This design was run with a modified .lib file in place of the original IHP SG13G2 PDK's. Gate delays, capacitances and power were changed (see the excerpt below), so these are not the results of the original IHP SG13G2. The PDK's .lef, .gds and wire RC files are unchanged.

<file path="src/rtl/led_pattern_sequencer.sv">
// led_pattern_sequencer: debounced push-button driven LED pattern engine
module led_pattern_sequencer #(
    parameter int N_LEDS = 4,
    parameter int TICK_DIV = 50000000,
    parameter int DEBOUNCE_CYCLES = 1000000
) (
    input  logic              clk,
    input  logic              rst_n,
    input  logic [3:0]        key_n,
    output logic [N_LEDS-1:0] led,
    output logic [2:0]        mode,
    output logic              tick,
    output logic [3:0]        key_evt
);
    typedef enum logic [2:0] {ROTATE_L, ROTATE_R, PINGPONG, BLINK, ALL_ON, ALL_OFF} mode_t;
    localparam int PW = $clog2(TICK_DIV);
    localparam int DW = $clog2(DEBOUNCE_CYCLES + 1);
    localparam logic [N_LEDS-1:0] LSB = 1;
    localparam logic [N_LEDS-1:0] MSB = LSB << (N_LEDS - 1);
    logic [3:0] s1, s2, deb, deb_d;
    logic [PW-1:0] presc, nxt_presc;
    logic [N_LEDS-1:0] nxt_led;
    logic dir_dn, nxt_dir_dn, entry;
    mode_t st, nxt;
    assign mode = st;
    always_ff @(posedge clk or negedge rst_n)
        if (!rst_n) begin
            s1 <= '1;
            s2 <= '1;
            deb_d <= '1;
            key_evt <= '0;
        end else begin
            s1 <= key_n;
            s2 <= s1;
            deb_d <= deb;
            key_evt <= deb_d & ~deb;
        end
    // any sample matching the accepted state restarts the stability count
    for (genvar i = 0; i < 4; i++) begin : g_db
        logic [DW-1:0] cnt;
        logic d;
        assign deb[i] = d;
        always_ff @(posedge clk or negedge rst_n)
            if (!rst_n) begin
                cnt <= '0;
                d <= 1'b1;
            end else if (s2[i] == d) cnt <= '0;
            else if (cnt == DW'(DEBOUNCE_CYCLES - 1)) begin
                cnt <= '0;
                d <= s2[i];
            end else cnt <= cnt + 1'b1;
    end
    always_comb begin
        entry = |key_evt;
        nxt = st;
        if (key_evt[3]) nxt = ROTATE_L;
        else if (key_evt[2]) nxt = ALL_ON;
        else if (key_evt[1]) nxt = ALL_OFF;
        else if (key_evt[0]) nxt = st == ROTATE_R ? PINGPONG : st == PINGPONG ? BLINK : ROTATE_R;
        nxt_presc = (entry || presc == PW'(TICK_DIV - 1)) ? '0 : presc + 1'b1;
        nxt_dir_dn = dir_dn;
        nxt_led = led;
        if (entry) begin
            nxt_dir_dn = 1'b0;
            nxt_led = nxt == ROTATE_R ? MSB : nxt == ALL_OFF ? '0 : nxt inside {BLINK, ALL_ON} ? '1 : LSB;
        end else if (tick) begin
            case (st)
                ROTATE_L: nxt_led = {led[N_LEDS-2:0], led[N_LEDS-1]};
                ROTATE_R: nxt_led = {led[0], led[N_LEDS-1:1]};
                PINGPONG: begin
                    nxt_dir_dn = dir_dn ? !led[0] : led[N_LEDS-1];
                    nxt_led = nxt_dir_dn ? led >> 1 : led << 1;
                end
                BLINK: nxt_led = ~led;
                default: nxt_led = led;
            endcase
        end
    end
    // tick is registered from the next count so it is high while the count sits at TICK_DIV-1
    always_ff @(posedge clk or negedge rst_n)
        if (!rst_n) begin
            st <= ALL_OFF;
            led <= '0;
            presc <= '0;
            tick <= 1'b0;
            dir_dn <= 1'b0;
        end else begin
            st <= nxt;
            led <= nxt_led;
            presc <= nxt_presc;
            tick <= nxt_presc == PW'(TICK_DIV - 1);
            dir_dn <= nxt_dir_dn;
        end
endmodule
</file>
<file path="config.mk">
export PLATFORM = ihp-sg13g2
export DESIGN_NAME = led_pattern_sequencer
export DESIGN_NICKNAME = d
export VERILOG_FILES = /design/src/rtl/led_pattern_sequencer.sv
export SDC_FILE = /design/constraint.sdc
export NUM_CORES = 1
export LEC_CHECK = 0
export BUFFER_PORTS_ARGS = -buffer_cell sg13g2_buf_1
export CORE_MARGIN = 22
export CORE_UTILIZATION = 61
export DETAILED_ROUTE_END_ITERATION = 8
export LIB_FILES = /design/modified/sg13g2_stdcell_typ_1p20V_25C.lib
export PLACE_DENSITY_LB_ADDON = 0.25
export SYNTH_ARGS = -nofsm -noshare
export SYNTH_HDL_FRONTEND = slang
export SYNTH_SLANG_ARGS = --single-unit
</file>
<file path="constraint.sdc">
create_clock -name clk -period 1 [get_ports clk]
set_input_delay 0.1 -clock clk [delete_from_list [all_inputs] [get_ports clk]]
set_output_delay 0.1 -clock clk [all_outputs]
set_load 0.01 [all_outputs]
</file>
<file path="ihp-sg13g2_excerpts/config.mk">
# Some lines of ihp-sg13g2/config.mk
# The design's config.mk overrides what is set with ?=.
export DONT_USE_CELLS += \
sg13g2_lgcp_1 \
sg13g2_sighold \
sg13g2_slgcp_1 \
sg13g2_dfrbp_2
export MIN_ROUTING_LAYER    ?= Metal2
export MAX_ROUTING_LAYER    ?= Metal5
</file>
<file path="ihp-sg13g2_excerpts/tech.lef">
# Some lines of ihp-sg13g2/lef/sg13g2_tech.lef
LAYER Metal2
  TYPE ROUTING ;
  DIRECTION VERTICAL ;
  PITCH 0.48 ;
  WIDTH 0.20 ;
END Metal2
LAYER Metal3
  TYPE ROUTING ;
  DIRECTION HORIZONTAL ;
  PITCH 0.42 ;
  WIDTH 0.20 ;
END Metal3
LAYER Metal4
  TYPE ROUTING ;
  DIRECTION VERTICAL ;
  PITCH 0.48 ;
  WIDTH 0.20 ;
END Metal4
LAYER Metal5
  TYPE ROUTING ;
  DIRECTION HORIZONTAL ;
  PITCH 0.42 ;
  WIDTH 0.20 ;
END Metal5
# Some lines of ihp-sg13g2/lef/sg13g2_stdcell.lef
SITE CoreSite
  CLASS CORE ;
  SIZE 0.48 BY 3.78 ;
END CoreSite
</file>
<file path="ihp-sg13g2_excerpts/setRC.tcl">
# Some lines of ihp-sg13g2/setRC.tcl
# Resistance in kohm and capacitance in pF, per um of wire. Final timing uses extracted values instead.
set_layer_rc -layer Metal2 -resistance 2.53519E-03 -capacitance 1.69121E-04
set_layer_rc -layer Metal3 -resistance 1.54329E-03 -capacitance 1.82832E-04
set_layer_rc -layer Metal4 -resistance 6.31424E-04 -capacitance 1.66454E-04
set_layer_rc -layer Metal5 -resistance 6.84051E-04 -capacitance 8.57431E-05
set_wire_rc -signal -resistance 2.07259E-03 -capacitance 1.73072E-04
set_wire_rc -clock -resistance 2.48603E-03 -capacitance 1.44812E-04
</file>
<file path="ihp-sg13g2_excerpts/modified/cells.lib">
/* modified .lib: these are not the original PDK's values */
/* Excerpt of the modified library that the flow read. It holds, for a selection of cell families,
   the type with the most instances after synthesis (run 1). Some cells of the worst setup path
   after synthesis (run 1) are included. Delay tables are given for some arcs of that path, cut to
   the rows and columns near its slews and loads. Further tables are examples, with their first few
   index points only. Other cells, attributes and tables are omitted. */
/* /design/modified/sg13g2_stdcell_typ_1p20V_25C.lib (modified) */
library (sg13g2_stdcell_typ_1p20V_25C) {
  delay_model : table_lookup;
  capacitive_load_unit (1,pf);
  leakage_power_unit : "1pW";
  time_unit : "1ns";
  voltage_unit : "1V";
  input_threshold_pct_fall : 50;
  input_threshold_pct_rise : 50;
  nom_voltage : 1.2;
  output_threshold_pct_fall : 50;
  output_threshold_pct_rise : 50;
  slew_lower_threshold_pct_fall : 20;
  slew_lower_threshold_pct_rise : 20;
  slew_upper_threshold_pct_fall : 80;
  slew_upper_threshold_pct_rise : 80;
  power_lut_template (POWER_7x7ds1) {
    variable_1 : input_transition_time;
    variable_2 : total_output_net_capacitance;
  }
  lu_table_template (TIMING_DELAY_7x7ds1) {
    variable_1 : input_net_transition;
    variable_2 : total_output_net_capacitance;
  }
  power_lut_template (passive_POWER_7x1ds1) {
    variable_1 : input_transition_time;
  }
  cell (sg13g2_a21oi_1) {
    area : 9.072;
    cell_leakage_power : 58.3833;
    pin (Y) {
      direction : "output";
      function : "!((A1*A2)+B1)";
      max_capacitance : 0.3;
    }
    pin (A1) {
      direction : "input";
      capacitance : 0.0030742;
    }
    pin (A2) {
      direction : "input";
      capacitance : 0.00311048;
    }
    pin (B1) {
      direction : "input";
      capacitance : 0.00293586;
    }
  }
  cell (sg13g2_a21oi_2) {
    area : 14.5152;
    pin (Y) {
      direction : "output";
      function : "!((A1*A2)+B1)";
      max_capacitance : 0.6;
      timing () {
        related_pin : "A2";
        timing_sense : negative_unate;
        timing_type : combinational;
        cell_rise (TIMING_DELAY_7x7ds1) {
          index_1 ("0.0186, 0.0966");
          index_2 ("0.001, 0.0468");
          values ( \
            "0.0489556, 0.178294", \
            "0.0754067, 0.210102" \
          );
        }
      }
    }
    pin (A1) {
      direction : "input";
      capacitance : 0.0059293;
    }
    pin (A2) {
      direction : "input";
      capacitance : 0.00620189;
    }
    pin (B1) {
      direction : "input";
      capacitance : 0.00575291;
    }
  }
  cell (sg13g2_and2_1) {
    area : 9.072;
    cell_leakage_power : 63.3006;
    pin (X) {
      direction : "output";
      function : "(A*B)";
      max_capacitance : 0.3;
      timing () {
        related_pin : "A";
        timing_sense : positive_unate;
        timing_type : combinational;
        cell_rise (TIMING_DELAY_7x7ds1) {
          index_1 ("0.0186, 0.0966, 0.174");
          index_2 ("0.001, 0.0234, 0.039");
          values ( \
            "0.0384525, 0.0783476, 0.103695", \
            "0.0571226, 0.0975821, 0.122886", \
            "0.0693744, 0.110313, 0.135748" \
          );
        }
      }
    }
    pin (A) {
      direction : "input";
      capacitance : 0.00287309;
    }
    pin (B) {
      direction : "input";
      capacitance : 0.00286582;
    }
  }
  cell (sg13g2_buf_1) {
    area : 7.2576;
    cell_leakage_power : 58.468;
    pin (X) {
      direction : "output";
      function : "A";
      max_capacitance : 0.3;
    }
    pin (A) {
      direction : "input";
      capacitance : 0.00217285;
    }
  }
  cell (sg13g2_buf_8) {
    area : 23.5872;
    pin (X) {
      direction : "output";
      function : "A";
      max_capacitance : 2.4;
      timing () {
        related_pin : "A";
        timing_sense : positive_unate;
        timing_type : combinational;
        cell_rise (TIMING_DELAY_7x7ds1) {
          index_1 ("0.0186, 0.0966");
          index_2 ("0.001, 0.1872");
          values ( \
            "0.039668, 0.0913848", \
            "0.0665117, 0.119063" \
          );
        }
      }
    }
    pin (A) {
      direction : "input";
      capacitance : 0.00822315;
    }
  }
  cell (sg13g2_dfrbpq_1) {
    area : 48.9888;
    cell_leakage_power : 239.943;
    pin (Q) {
      direction : "output";
      function : "IQ";
      max_capacitance : 0.3;
      timing () {
        related_pin : "CLK";
        timing_sense : non_unate;
        timing_type : rising_edge;
        cell_rise (TIMING_DELAY_7x7ds1) {
          index_1 ("0.0186, 0.0966");
          index_2 ("0.001, 0.0234");
          values ( \
            "0.135991, 0.192754", \
            "0.168678, 0.225941" \
          );
        }
      }
    }
    pin (CLK) {
      direction : "input";
      capacitance : 0.00254811;
      internal_power () {
        rise_power (passive_POWER_7x1ds1) {
          index_1 ("0.0186, 0.0966, 0.174");
          values ( \
            "0.0142504, 0.013752, 0.0137861" \
          );
        }
      }
    }
    pin (D) {
      direction : "input";
      capacitance : 0.00130605;
    }
    pin (RESET_B) {
      direction : "input";
      capacitance : 0.00467973;
    }
    ff (IQ,IQN) {
      clear : "RESET_B'";
      clocked_on : "CLK";
      next_state : "D";
    }
  }
  cell (sg13g2_inv_1) {
    area : 5.4432;
    cell_leakage_power : 31.5016;
    pin (Y) {
      direction : "output";
      function : "!(A)";
      max_capacitance : 0.3;
      timing () {
        related_pin : "A";
        timing_sense : negative_unate;
        timing_type : combinational;
        cell_rise (TIMING_DELAY_7x7ds1) {
          index_1 ("0.0186, 0.0966");
          index_2 ("0.001, 0.0234");
          values ( \
            "0.0137783, 0.0568809", \
            "0.0266884, 0.0853439" \
          );
        }
      }
    }
    pin (A) {
      direction : "input";
      capacitance : 0.00312552;
    }
  }
  cell (sg13g2_mux2_1) {
    area : 18.144;
    cell_leakage_power : 125.633;
    pin (X) {
      direction : "output";
      function : "(!S*A0)+(S*A1)";
      max_capacitance : 0.3;
      timing () {
        related_pin : "A0";
        timing_sense : positive_unate;
        timing_type : combinational;
        cell_rise (TIMING_DELAY_7x7ds1) {
          index_1 ("0.0186, 0.0966");
          index_2 ("0.001, 0.0234");
          values ( \
            "0.055989, 0.106037", \
            "0.081157, 0.13144" \
          );
        }
      }
    }
    pin (A0) {
      direction : "input";
      capacitance : 0.00219663;
    }
    pin (A1) {
      direction : "input";
      capacitance : 0.00227884;
    }
    pin (S) {
      direction : "input";
      capacitance : 0.00398974;
    }
  }
  cell (sg13g2_nand4_1) {
    area : 10.8864;
    cell_leakage_power : 57.6902;
    pin (Y) {
      direction : "output";
      function : "!(A*B*C*D)";
      max_capacitance : 0.3;
      timing () {
        related_pin : "A";
        timing_sense : negative_unate;
        timing_type : combinational;
        cell_fall (TIMING_DELAY_7x7ds1) {
          index_1 ("0.0186, 0.0966");
          index_2 ("0.001, 0.0234");
          values ( \
            "0.0342853, 0.141726", \
            "0.0499703, 0.161701" \
          );
        }
      }
    }
    pin (A) {
      direction : "input";
      capacitance : 0.00315813;
    }
    pin (B) {
      direction : "input";
      capacitance : 0.00331137;
    }
    pin (C) {
      direction : "input";
      capacitance : 0.00333198;
    }
    pin (D) {
      direction : "input";
      capacitance : 0.00329927;
    }
  }
  cell (sg13g2_nor2_1) {
    area : 7.2576;
    cell_leakage_power : 44.7787;
    pin (Y) {
      direction : "output";
      function : "!(A+B)";
      max_capacitance : 0.3;
      internal_power () {
        related_pin : "B";
        rise_power (POWER_7x7ds1) {
          index_1 ("0.0186, 0.0966, 0.174");
          index_2 ("0.001, 0.0234");
          values ( \
            "0.00225438, 0.00267604", \
            "0.00217019, 0.00242041", \
            "0.00232571, 0.00239808" \
          );
        }
      }
    }
    pin (A) {
      direction : "input";
      capacitance : 0.00282783;
    }
    pin (B) {
      direction : "input";
      capacitance : 0.00271473;
    }
  }
  cell (sg13g2_nor4_2) {
    area : 21.7728;
    pin (Y) {
      direction : "output";
      function : "!(A+B+C+D)";
      max_capacitance : 0.6;
      timing () {
        related_pin : "C";
        timing_sense : negative_unate;
        timing_type : combinational;
        cell_rise (TIMING_DELAY_7x7ds1) {
          index_1 ("0.0186, 0.0966, 0.174");
          index_2 ("0.001, 0.0468");
          values ( \
            "0.0768513, 0.307865", \
            "0.0967386, 0.329808", \
            "0.110107, 0.35021" \
          );
        }
      }
    }
    pin (A) {
      direction : "input";
      capacitance : 0.00535576;
    }
    pin (B) {
      direction : "input";
      capacitance : 0.00531696;
    }
    pin (C) {
      direction : "input";
      capacitance : 0.00527502;
    }
    pin (D) {
      direction : "input";
      capacitance : 0.00514659;
    }
  }
  cell (sg13g2_o21ai_1) {
    area : 9.072;
    cell_leakage_power : 68.3856;
    pin (Y) {
      direction : "output";
      function : "!((A1+A2)*B1)";
      max_capacitance : 0.3;
      timing () {
        related_pin : "A1";
        timing_sense : negative_unate;
        timing_type : combinational;
        cell_rise (TIMING_DELAY_7x7ds1) {
          index_1 ("0.0186, 0.0966");
          index_2 ("0.001, 0.0234");
          values ( \
            "0.0380997, 0.127467", \
            "0.0543485, 0.145938" \
          );
        }
      }
    }
    pin (A1) {
      direction : "input";
      capacitance : 0.00404586;
    }
    pin (A2) {
      direction : "input";
      capacitance : 0.00400872;
    }
    pin (B1) {
      direction : "input";
      capacitance : 0.00385156;
    }
  }
  cell (sg13g2_or3_1) {
    area : 12.7008;
    pin (X) {
      direction : "output";
      function : "(A+B+C)";
      max_capacitance : 0.3;
      timing () {
        related_pin : "C";
        timing_sense : positive_unate;
        timing_type : combinational;
        cell_fall (TIMING_DELAY_7x7ds1) {
          index_1 ("0.0186, 0.0966, 0.174");
          index_2 ("0.001, 0.0234");
          values ( \
            "0.0754688, 0.125531", \
            "0.0946743, 0.145173", \
            "0.110125, 0.161499" \
          );
        }
      }
    }
    pin (A) {
      direction : "input";
      capacitance : 0.00285365;
    }
    pin (B) {
      direction : "input";
      capacitance : 0.00278039;
    }
    pin (C) {
      direction : "input";
      capacitance : 0.00264339;
    }
  }
  cell (sg13g2_or4_1) {
    area : 14.5152;
    cell_leakage_power : 52.1258;
    pin (X) {
      direction : "output";
      function : "(A+B+C+D)";
      max_capacitance : 0.3;
    }
    pin (A) {
      direction : "input";
      capacitance : 0.00284664;
    }
    pin (B) {
      direction : "input";
      capacitance : 0.00274687;
    }
    pin (C) {
      direction : "input";
      capacitance : 0.00271083;
    }
    pin (D) {
      direction : "input";
      capacitance : 0.00262052;
    }
  }
  cell (sg13g2_xnor2_1) {
    area : 14.5152;
    cell_leakage_power : 132.442;
    pin (Y) {
      direction : "output";
      function : "!(A^B)";
      max_capacitance : 0.3;
      timing () {
        related_pin : "A";
        timing_sense : non_unate;
        timing_type : combinational;
        cell_rise (TIMING_DELAY_7x7ds1) {
          index_1 ("0.0186, 0.0966");
          index_2 ("0.001, 0.0234");
          values ( \
            "0.0342695, 0.117441", \
            "0.0516208, 0.137707" \
          );
        }
      }
      internal_power () {
        related_pin : "B";
        rise_power (POWER_7x7ds1) {
          index_1 ("0.0186, 0.0966, 0.174");
          index_2 ("0.001, 0.0234");
          values ( \
            "0.0111365, 0.0110902", \
            "0.0106645, 0.0108852", \
            "0.0106723, 0.0109047" \
          );
        }
      }
    }
    pin (A) {
      direction : "input";
      capacitance : 0.00477852;
    }
    pin (B) {
      direction : "input";
      capacitance : 0.00432506;
    }
  }
}
</file>
# results with the modified .lib
# Yosys cells after proc, flatten, opt, wreduce, memory -nomap -nowiden
# Cells that the tools add are included.
# classes
addsub,5
mul,0
div,0
n_lt_le_gt_ge,0
n_eq_ne,17
n_shift,0
n_mux,26
n_bitwise,7
reduce_logical,14
# ops
operator,n
two-way mux 20 bit,8
"adder 20 x 1 -> 20 bit, second input constant",4
"== test 20 bit, second input constant",4
"== test 26 bit, second input constant",2
"adder 26 x 1 -> 26 bit, second input constant",1
two-way mux 26 bit,1
two-way mux 4 bit,6
case mux 4 bit (4 select lines),1
two-way mux 3 bit,4
AND reduction 2 bit,6
"== test 3 x 2 -> 1 bit, second input constant",3
inverter 4 bit,2
"== test 3 x 1 -> 1 bit, second input constant",2
"== test 3 bit, second input constant",2
nonzero test 2 bit,3
nonzero test 5 bit,1
AND 4 bit,1
== test 1 bit,4
two-way mux 1 bit,4
two-way mux 2 bit,2
inverter 1 bit,4
OR reduction 4 bit,1
zero test 3 bit,1
zero test 1 bit,1
logical OR 1 bit,1
# totals
reg_bits,135
latchBits,0
ram_bits,0
rom_bits,0
input_bits,6
output_inout_bits,12
elab_cells,86
mem_count,0

# Longest topological paths before layout
# Gate-level depths: netlist (run 1).
# depth
ltp_word,13
depth_mapped,8
ltp_nobuf,5

# Least setup slack after synthesis (run 1)
# OpenSTA, ideal clock, no wires.
# synth_timing
path_kind,reg-to-reg
from,register g_db[2].cnt[0]
to,register g_db[2].cnt[12]
setup_ns,0.106
arrival_time_ns,0.757
required_time_ns,0.894
setup_slack_ns,0.137
path_stages_with_launch,7
n_path_buf,1
synth_period_minus_slack_ns,0.863
path_cell_list,dfrbpq_1 > buf_8 > nand4_1 > nor4_2 > nand3_1 > or3_1 > a21oi_2
# synth_between
elab_chain_cells,3
word_cells_on_any_way,4
classes_between,add/sub (1); eq/ne (1); mux (2)
# synth_lines
element,line,text
start: declaration,40,logic [DW-1:0] cnt;
start signal: assignment,51,end else cnt <= cnt + 1'b1;
adder 20 x 1 -> 20 bit or == test 20 bit (tied branches),"51, 48",
two-way mux 20 bit (*),48,else if (cnt == DW'(DEBOUNCE_CYCLES - 1)) begin
two-way mux 20 bit (*),47,end else if (s2[i] == d) cnt <= '0;
# Every way passes the cells marked *; elsewhere a longest branch is shown, timed or not.
# A chain may end at the register's enable or synchronous reset.

# Final worst setup path (run 1)
# layout_timing
from,register presc[0]
to,register presc[17]
# layout_between
elab_chain_cells,3
word_cells_on_any_way,4
classes_between,add/sub (1); eq/ne (1); mux (1); reduce/logical (1)
# layout_lines
element,line,text
start: declaration,21,"logic [PW-1:0] presc, nxt_presc;"
start signal: assignment,90,presc <= nxt_presc;
branches (longest 2 deep; another with adder 26 x 1 -> 26 bit),--,
two-way mux 26 bit (*),60,nxt_presc = (entry || presc == PW'(TICK_DIV - 1)) ? '0 : presc + 1'b1;
named net nxt_presc[17],21,
# Mark *: on every way through the listed nets, which the timed path passes.

# Cells and area after synthesis (run 1), for the excerpt's cell types
# synth_cells_by_type
cell,n,total_area_um2
dfrbpq_1,135,6613.5
nor2_1,127,921.7
xnor2_1,57,827.4
nand4_1,38,413.7
inv_1,34,185.1
buf_1,26,188.7
and2_1,14,127.0
o21ai_1,12,108.9
a21oi_1,9,81.6
or4_1,7,101.6
mux2_1,5,90.7
or3_1,4,50.8
nor4_2,2,43.5
buf_8,1,23.6
a21oi_2,1,14.5
other types (15),205,2188.0
total,677,11980.3

# Cell delays on the worst setup path before layout (run 1)
# OpenSTA, ideal clock, no wires.
# synth_launch
path_kind,reg-to-reg
launch_clock_arrival_ns,0.0000
# synth_path_arcs
cell,arc,edge_in_out,in_slew_ns,load_cap_pF,cell_delay_ns
dfrbpq_1,CLK->Q,rise->rise,0.0000,0.0084,0.1468
buf_8,A->X,rise->rise,0.0395,0.0199,0.0521
nand4_1,A->Y,rise->fall,0.0173,0.0107,0.0806
nor4_2,C->Y,fall->rise,0.0930,0.0249,0.2174
nand3_1,C->Y,rise->fall,0.2261,0.0106,0.1052
or3_1,C->X,fall->fall,0.0755,0.0061,0.1010
a21oi_2,A2->Y,fall->rise,0.0294,0.0013,0.0535
# synth_capture
arrival_time_ns,0.7565
required_time_ns,0.8939
setup_slack_ns,0.1374

# results with the modified .lib
==> metrics, run 1 <==
clk buf depth 3; Port-buffer cells 17; FF-to-FF path depth 6; sequential area share after synthesis 0.552; Vias 4,988; hold_sp s1[1]; Reg power frac 0.480; Filler cells 760; syn_nets 683; worst-path maximum fanout 7; post-placement cell count 711; leading cell type in the layout, fill and taps excluded dfrbpq_1; Tmin final 941 ps; nets@finish 774; DR iter-0 viols 202; Worst-Margin Slew 276 ps; Peak Freq 1.06 GHz; Placed Area 12,200 sq um; FP Rows 36; Critical R2R Launch presc[0]; Combinational Power Share 0.010; Mapped Area 12,000 sq um; r2r endpoint presc[17]; leak pwr 277 nW; ant diodes 0; initial antenna violation count 0; Worst IR Drop VDD 0.0209 V; Vert. Die Dim 184 um; DR pass1 iterations 4; H-Tree Depth 5; clock-pin slew on the worst setup and hold paths 20 ps; Final Max Tran Viols 0; clock share of power 0.510; Synth warnings 1; synthesized instance count 677; Routed WL 18,400 um; commonest non-fill, non-tap cells in the layout dfrbpq_1 (135), nor2_1 (127), buf_1 (64), xnor2_1 (57), xor2_1 (46); gp weighted congestion 0.473; post-route insts no fill 773; CP Launch Point presc[0]; Well Taps 0; PwrDens 1430 nW/um^2; gr ovfl total 0; CTS tree built; CP Launch Type flop; cell area after layout 13,900 sq um; Final Hold Violating Endpoints 0; flop-to-flop setup slack 60 ps; Fin Clk Skew 10.2 ps; share of cells above drive strength 1 0.0944; DRC Markers 0; CP endpoint kind flop; Slew Limit Headroom 0.890; global-route wire length before repair 30,400 um; largest net degree at the start of global routing 17; Ports 18; Vias/cell 6.45; #FFs+latches synth 135; vias in the first global route 4,949; CP Data Arrival Time 1070 ps; synth unique cells 30; max_cap viols 0; final setup violation count 0; core area 19,000 sq um; Sw Pwr 1.96 mW; status finished with violations; worst-skew pair later-pin latency 240 ps; die area 33,900 sq um; sinks on the clock net 135; CTS Buf Count 49; max-fanout violation count 1; DR WL/cell 23.8 um; Critical Path RT 1130 ps; Setup Crit Path Kind flop to flop; cell-internal power 17.9 mW; HP Class flop to flop; sw frac 0.0984; Die X-Extent 184 um; fin crit share 0.941; Initial Util 0.630; Place WS 22.6 ps; Final ANT Viol Nets 0; crit path to presc[17]; P&R area growth vs syn 15.9%; Avg Cell Area, Syn 17.7 sq um; failing checks fanout limit; Hold Path Depth 0; CTS root buffer buf_8; worst setup margin 58.8 ps; HPWL after DPL 12,700 um; GR Util All Layers 0.0752
-- worst min path at each step --
stage               endpoint
finish                 s2[1]
global route           s2[1]
CTS                    s2[1]
detailed placement     s2[1]
global placement       s2[1]
floorplan              s1[0]
-- power groups by stage --
stage	clock network [mW]	logic, mW	registers (mW)
5_1_grt	10.5	0.222	9.54
6_report	10.2	0.201	9.54
3_5_place_dp	0	0.187	9.59
2_1_floorplan	0	0.0887	9.58
3_3_place_gp	0	0.180	9.58
4_1_cts	10.2	0.204	9.54
-- worst max-delay path, stage by stage, from the launching register on --
cell and delay, ps:
dfrbpq_1 210, nand4_1 70, buf_2 90, nor4_1 260, nand2_1 70, xnor2_1 50
nor2b_1 80
-- area by class of cell --
class | instances | area, sq um | area share
clock buffer | 56 | 1570 | 0.113
inverter | 34 | 185 | 0.0133
multi-input combinational | 470 | 4900 | 0.353
sequential | 135 | 6610 | 0.476
timing repair buffer | 78 | 626 | 0.0451
-- registers in the layout, indices dropped and copies added (netlist names) --
register,flops
s1,4
deb_d,4
g_db.d,4
mode,3
led,4
s2,4
dir_dn,1
g_db.cnt,80
tick,1
key_evt,4
presc,26
-- per-stage QoR --
stage	power, mW	hold WS [ps]	TNS (ps)	utilization
after floorplan	9.67	140	0	-
after global placement	9.76	160	0	0.642
after detailed placement	9.77	159	0	0.642
after CTS	20.0	163	0	0.728
after global routing	20.3	167	-5.98	0.731
final	19.9	163	0	0.731
-- per-layer routing --
metal | vias up | wire, um | track usage
Metal2 | 2289 | 10400 | 0.207
Metal1 | 2563 | - | -
Metal5 | - | 25 | 0
Metal3 | 133 | 7260 | 0.106
Metal4 | 3 | 733 | 0.000934
-- cells in the mapped netlist --
master      n  area [sq um]
nor3_1     21           191
nor2b_1    12           109
buf_2      11          99.8
or4_1       7           102
nor4_2      2          43.5
nor4_1     14           152
or3_1       4          50.8
and2_1     14           127
buf_8       1          23.6
buf_1      26           189
and3_1      6          76.2
o21ai_1    12           109
a21o_1      1          12.7
a22oi_1     5          54.2
a221oi_1    2          29.0
nor3_2      1          16.3
nand3_1    35           318
a21oi_1     9          81.6
xor2_1     46           668
nand2_1    33           240
a21oi_2     1          14.5
or2_1       6          54.4
and4_1     11           160
mux2_1      5          90.7
nand2b_1    1          9.07
nand4_1    38           414
nor2_1    127           922
xnor2_1    57           827
dfrbpq_1  135          6610
inv_1      34           185
-- kinds of logic (layout without fill, tap and decap cells) --
kind of cell | count (synthesis) | after routing | synth area share
AO/OA/AOI/OAI | 30 | 30 | 0.0251
XOR/XNOR | 103 | 103 | 0.125
buffers and inverters | 72 | 168 | 0.0415
flip-flops | 135 | 135 | 0.552
multiplexers | 5 | 5 | 0.00757
AND/OR/NAND/NOR | 332 | 332 | 0.249
-- what timing repair did --
action | CTS | global route
resized for setup | 0 | 4
setup buffers | 0 | 2
endpoints found under the hold margin | 4 | 0
endpoints found under the setup margin | 0 | 17
hold buffers | 4 | 0
(Power assumes the default switching activity.)
==> run 2, diff against run 1 <==
--- a/config.mk
+++ b/config.mk
@@ -6,6 +6,7 @@
 export NUM_CORES = 1
 export LEC_CHECK = 0
 export BUFFER_PORTS_ARGS = -buffer_cell sg13g2_buf_1
+export CORE_ASPECT_RATIO = 1.2
 export CORE_MARGIN = 22
 export CORE_UTILIZATION = 61
 export DETAILED_ROUTE_END_ITERATION = 8
# results with the modified .lib
==> metrics, run 2 (same netlist as run 1, synthesis figures left out) <==
WL Metal3 7080 um (was 7260 um); CTS root buffer buf_8 (unchanged); nets@finish 783 (was 774); GR Util All Layers 0.0722 (was 0.0752); Well Taps 0 (unchanged); DRC Markers 0 (unchanged); Slowest Stage Delay on Critical Path 220 ps (was 260 ps); CP Launch Point key_evt[1] (was presc[0]); Final ANT Viol Nets 0 (unchanged); DR WL/cell 22.3 um (was 23.8 um); gr ovfl total 0 (unchanged); worst-path cell with the longest stage delay nor4_2 (was nor4_1); max-fanout violation count 1 (unchanged); clk buf depth 3 (unchanged); Metal4 wire length 506 um (was 733 um); Critical Path RT 1110 ps (was 1130 ps); ant diodes 0 (unchanged); FP Rows 40 (was 36); CP Cell Sequence nor4_2 > a22oi_1 > nor2b_1 > a221oi_1 (was nand4_1 > buf_2 > nor4_1 > nand2_1 > xnor2_1 > nor2b_1); Bufs and invs on worst path 0 (was 1); Ports 18 (unchanged); Tmin final 920 ps (was 941 ps); core area 19,300 sq um (was 19,000 sq um); CTS tree built (unchanged); Slew Limit Headroom 0.916 (was 0.890); Final Hold Violating Endpoints 0 (unchanged); Initial Util 0.621 (was 0.630); WP depth 4 (was 6); PwrDens 1430 nW/um^2 (about the same); CTS Buf Count 49 (unchanged); HP Class input pin to async pin (was flop to flop); P&R area growth vs syn 16.5% (was 15.9%); share of cells above drive strength 1 0.0882 (was 0.0944); final setup violation count 0 (unchanged); H-Tree Depth 5 (unchanged); gp weighted congestion 0.476 (was 0.473); Routed WL 17,500 um (was 18,400 um); DR iter-0 viols 275 (was 202); Fin Clk Skew 7.71 ps (was 10.2 ps); die area 34,000 sq um (was 33,900 sq um); fin crit share 0.920 (was 0.941); initial antenna violation count 0 (unchanged); CP Data Arrival Time 1030 ps (was 1070 ps); Worst IR Drop VDD 0.0197 V (was 0.0209 V); FF-to-FF path depth 4 (was 6); flop-to-flop setup slack 80 ps (was 60 ps); vias in the first global route 4,948 (was 4,949); post-placement cell count 715 (was 711); Critical R2R Launch key_evt[1] (was presc[0]); worst-path maximum fanout 6 (was 7); failing checks fanout limit (unchanged); Vias 4,926 (was 4,988); Vias/cell 6.30 (was 6.45); post-route insts no fill 782 (was 773); status finished with violations (unchanged); global-route wire length before repair 29,200 um (was 30,400 um); Setup Crit Path Kind flop to flop (unchanged); max reg flops 80 (unchanged); DR pass1 iterations 4 (unchanged); Filler cells 838 (was 760); worst-skew pair later-pin latency 240 ps (about the same); largest net degree at the start of global routing 17 (unchanged); Die X-Extent 172 um (was 184 um); family with the most delay on the worst path simple AND/OR/NAND/NOR gates (unchanged); CP endpoint kind flop (unchanged); leak pwr 276 nW (was 277 nW); Vert. Die Dim 198 um (was 184 um); max_cap viols 0 (unchanged); Worst-Margin Slew 212 ps (was 276 ps); Biggest register g_db.cnt (unchanged); clock-pin slew on the worst setup and hold paths 20 ps (about the same); Peak Freq 1.09 GHz (was 1.06 GHz); leading cell type in the layout, fill and taps excluded dfrbpq_1 (unchanged); CP Launch Type flop (unchanged); HPWL after DPL 12,300 um (was 12,700 um); top flop regs g_db.cnt: 80 flops, presc: 26 flops (unchanged); Final Max Tran Viols 0 (unchanged); Post-Route Setup TNS 0 ps (unchanged); commonest non-fill, non-tap cells in the layout dfrbpq_1 (135), nor2_1 (127), buf_1 (77), xnor2_1 (57), xor2_1 (46) (was dfrbpq_1 (135), nor2_1 (127), buf_1 (64), xnor2_1 (57), xor2_1 (46)); sinks on the clock net 135 (unchanged); wl on Metal2 9880 um (was 10,400 um); Port-buffer cells 17 (unchanged)
==> run 2: repair_timing <==
| item | CTS | global route |
|---|---|---|
| hold buffers | 4 | 0 |
| resized for setup | 0 | 3 |
| setup buffers | 0 | 7 |
| hold endpoints to repair | 4 | 0 |
| endpoints found under the setup margin | 0 | 23 |
==> run 2: layer usage <==
layer   GRT usage  share of wire  up-vias
Metal2      0.193           0.57     2228
Metal1          -              -     2583
Metal3      0.105           0.41      115
Metal5          0              0        -
Metal4   0.000804          0.029        0
==> run 2: layout make-up <==
type	instances	area, sq um	area share
Inverter	34	185	0.0133
Multi-Input combinational cell	470	4900	0.351
Timing Repair Buffer	87	699	0.0500
Clock buffer	56	1570	0.112
Sequential cell	135	6610	0.474
==> run 2: report_power, final <==
group	switching (mW)	internal (mW)
Sequential	0.0329	9.50
Clock	1.82	8.34
Combinational	0.112	0.0926
==> run 2: worst paths after layout <==
kind | endpoint
setup / recovery | led[2]
hold / removal | g_db[2].cnt[9]
setup reg to reg | led[2]
hold reg to reg | s2[3]
max in group asynchronous | g_db[0].cnt[1]
min in group clk | s2[3]
==> run 2: through the flow <==
stage / hold WS, ps / cell area [sq um] / setup WS [ps] / total power [mW] / utilization
final: 154 / 14000 / 79.9 / 19.9 / 0.723
after global routing: 164 / 14000 / -9.08 / 20.2 / 0.723
after global placement: 160 / 12200 / 88.0 / 9.77 / 0.634
after detailed placement: 160 / 12200 / 29.1 / 9.78 / 0.634
after floorplan: 140 / 12000 / 137 / 9.67 / -
after CTS: 159 / 13900 / 20.1 / 20.0 / 0.719
==> run 3, diff against run 2 <==
==> constraint.sdc (replaced) <==
create_clock -name clk -period 1.03 [get_ports clk]
set_input_delay 0.103 -clock clk [delete_from_list [all_inputs] [get_ports clk]]
set_output_delay 0.103 -clock clk [all_outputs]
set_load 0.01 [all_outputs]
# results with the modified .lib
==> metrics, run 3 (same netlist as run 1, synthesis figures left out) <==
clk buf depth 3 (unchanged); Metal4 wire length 693 um (was 506 um); P&R area growth vs syn 15.8% (was 16.5%); Well Taps 0 (unchanged); Die X-Extent 172 um (unchanged); Port-buffer cells 17 (unchanged); DR pass1 iterations 4 (unchanged); initial antenna violation count 0 (unchanged); CP Cell Sequence nand4_1 > buf_1 > nor3_2 > a22oi_1 > nor4_1 > and4_1 (was nor4_2 > a22oi_1 > nor2b_1 > a221oi_1); Setup Crit Path Kind flop to flop (unchanged); FP Rows 40 (unchanged); Routed WL 17,500 um (about the same); Critical Path RT 1170 ps (was 1110 ps); Final Max Tran Viols 0 (unchanged); top flop regs g_db.cnt: 80 flops, presc: 26 flops (unchanged); Worst-Margin Slew 264 ps (was 212 ps); HP Class flop to flop (was input pin to async pin); CP Data Arrival Time 1120 ps (was 1030 ps); RSZ-0062 raised after global routing false; total power 19.4 mW (was 19.9 mW); Vert. Die Dim 198 um (unchanged); max-fanout violation count 1 (unchanged); worst-skew pair later-pin latency 250 ps (was 240 ps); wl on Metal2 9920 um (was 9880 um); commonest non-fill, non-tap cells in the layout dfrbpq_1 (135), nor2_1 (127), buf_1 (63), xnor2_1 (57), xor2_1 (46) (was dfrbpq_1 (135), nor2_1 (127), buf_1 (77), xnor2_1 (57), xor2_1 (46)); Fin Clk Skew 15.7 ps (was 7.71 ps); clock-pin slew on the worst setup and hold paths 20 ps (about the same); Peak Freq 1.03 GHz (was 1.09 GHz); DR iter-0 viols 350 (was 275); Initial Util 0.621 (unchanged); fin crit share 0.947 (was 0.920); CP Launch Point presc[0] (was key_evt[1]); Vias 4,963 (was 4,926); Biggest register g_db.cnt (unchanged); ant diodes 0 (unchanged); global-route wire length before repair 28,900 um (was 29,200 um); CTS Buf Count 49 (unchanged); Vias/cell 6.45 (was 6.30); core area 19,300 sq um (unchanged); Final Hold Violating Endpoints 0 (unchanged); Tmin final 975 ps (was 920 ps); DR WL/cell 22.8 um (was 22.3 um); max_cap viols 0 (unchanged); Worst IR Drop VDD 0.0100 V (was 0.0197 V); leak pwr 289 nW (was 276 nW); Post CTS Setup Buffer Count 0 (unchanged); max reg flops 80 (unchanged); Bufs and invs on worst path 1 (was 0); H-Tree Depth 5 (unchanged); HPWL after DPL 12,100 um (was 12,300 um); Slew Limit Headroom 0.895 (was 0.916); WL Metal3 6880 um (was 7080 um); sinks on the clock net 135 (unchanged); GR Util All Layers 0.0722 (about the same); CTS tree built (unchanged); DRC Markers 0 (unchanged); hold slack 150 ps (was 154 ps); gp weighted congestion 0.491 (was 0.476); Slowest Stage Delay on Critical Path 210 ps (was 220 ps); Final ANT Viol Nets 0 (unchanged); CTS root buffer buf_8 (unchanged); gr ovfl total 0 (unchanged); final setup violation count 0 (unchanged); vias in the first global route 4,875 (was 4,948); family with the most delay on the worst path simple AND/OR/NAND/NOR gates (unchanged); largest net degree at the start of global routing 17 (unchanged); share of cells above drive strength 1 0.0909 (was 0.0882); CP endpoint kind flop (unchanged); worst-path cell with the longest stage delay dfrbpq_1 (was nor4_2); worst-path maximum fanout 7 (was 6); failing checks fanout limit (unchanged); Critical R2R Launch presc[0] (was key_evt[1]); leading cell type in the layout, fill and taps excluded dfrbpq_1 (unchanged); CP Launch Type flop (unchanged); PwrDens 1400 nW/um^2 (was 1430 nW/um^2); nets@finish 771 (was 783); Ports 18 (unchanged); Post-Route Setup TNS 0 ps (unchanged); die area 34,000 sq um (unchanged); status finished with violations (unchanged); hold_sp s1[3]
## run 3: cell types whose count changed in the layout (fill, tap and decap cells not counted)
cell    before  now
nor3_1      19   21
buf_2       11   14
nor3_2       3    1
nor4_2       3    4
buf_4        1    0
buf_1       77   63
nor4_1      13   12
## run 3: metal layers
metal / track usage / share of wire
Metal2: 0.197 / 0.57
Metal3: 0.101 / 0.39
Metal4: 0.00214 / 0.040
Metal5: 0 / 0.0012
## run 3: timing repair
item | in CTS | in global routing
hold buffers | 4 | 0
hold endpoints to repair | 4 | 0
setup endpoints to repair | 0 | 19
gates resized for setup | 0 | 3
## run 3: metrics by stage
stage	instances	setup slack [ps]	util	cell area, sq um
floorplan	677	167	-	12000
global placement	710	130	0.633	12200
detailed placement	710	70.4	0.633	12200
CTS	770	41.0	0.717	13800
global route	770	1.13	0.718	13900
finish	770	54.9	0.718	13900
## run 3: worst paths after layout
check / to / depth (start not counted) / slack (ps)
max: tick / 6 / 50
min: s2[3] / 0 / 150
max reg2reg: tick / 6 / 50
min reg2reg: s2[3] / 0 / 150
max in group asynchronous: g_db[0].cnt[13] / 4 / 590
min in group asynchronous: g_db[2].cnt[14] / 2 / 200
## run 3: final cells by class
| class | instances | area [sq um] |
|---|---|---|
| timing repair buffer | 75 | 610 |
| sequential | 135 | 6610 |
| multi-input combinational | 470 | 4890 |
| fill | 789 | 5440 |
| inverter | 34 | 185 |
| clock buffer | 56 | 1570 |
## run 3: report_power, final
part	total (mW)	switching, mW	internal [mW]
Clock	9.90	1.81	8.10
Sequential	9.26	0.0319	9.23
Combinational	0.202	0.110	0.0924
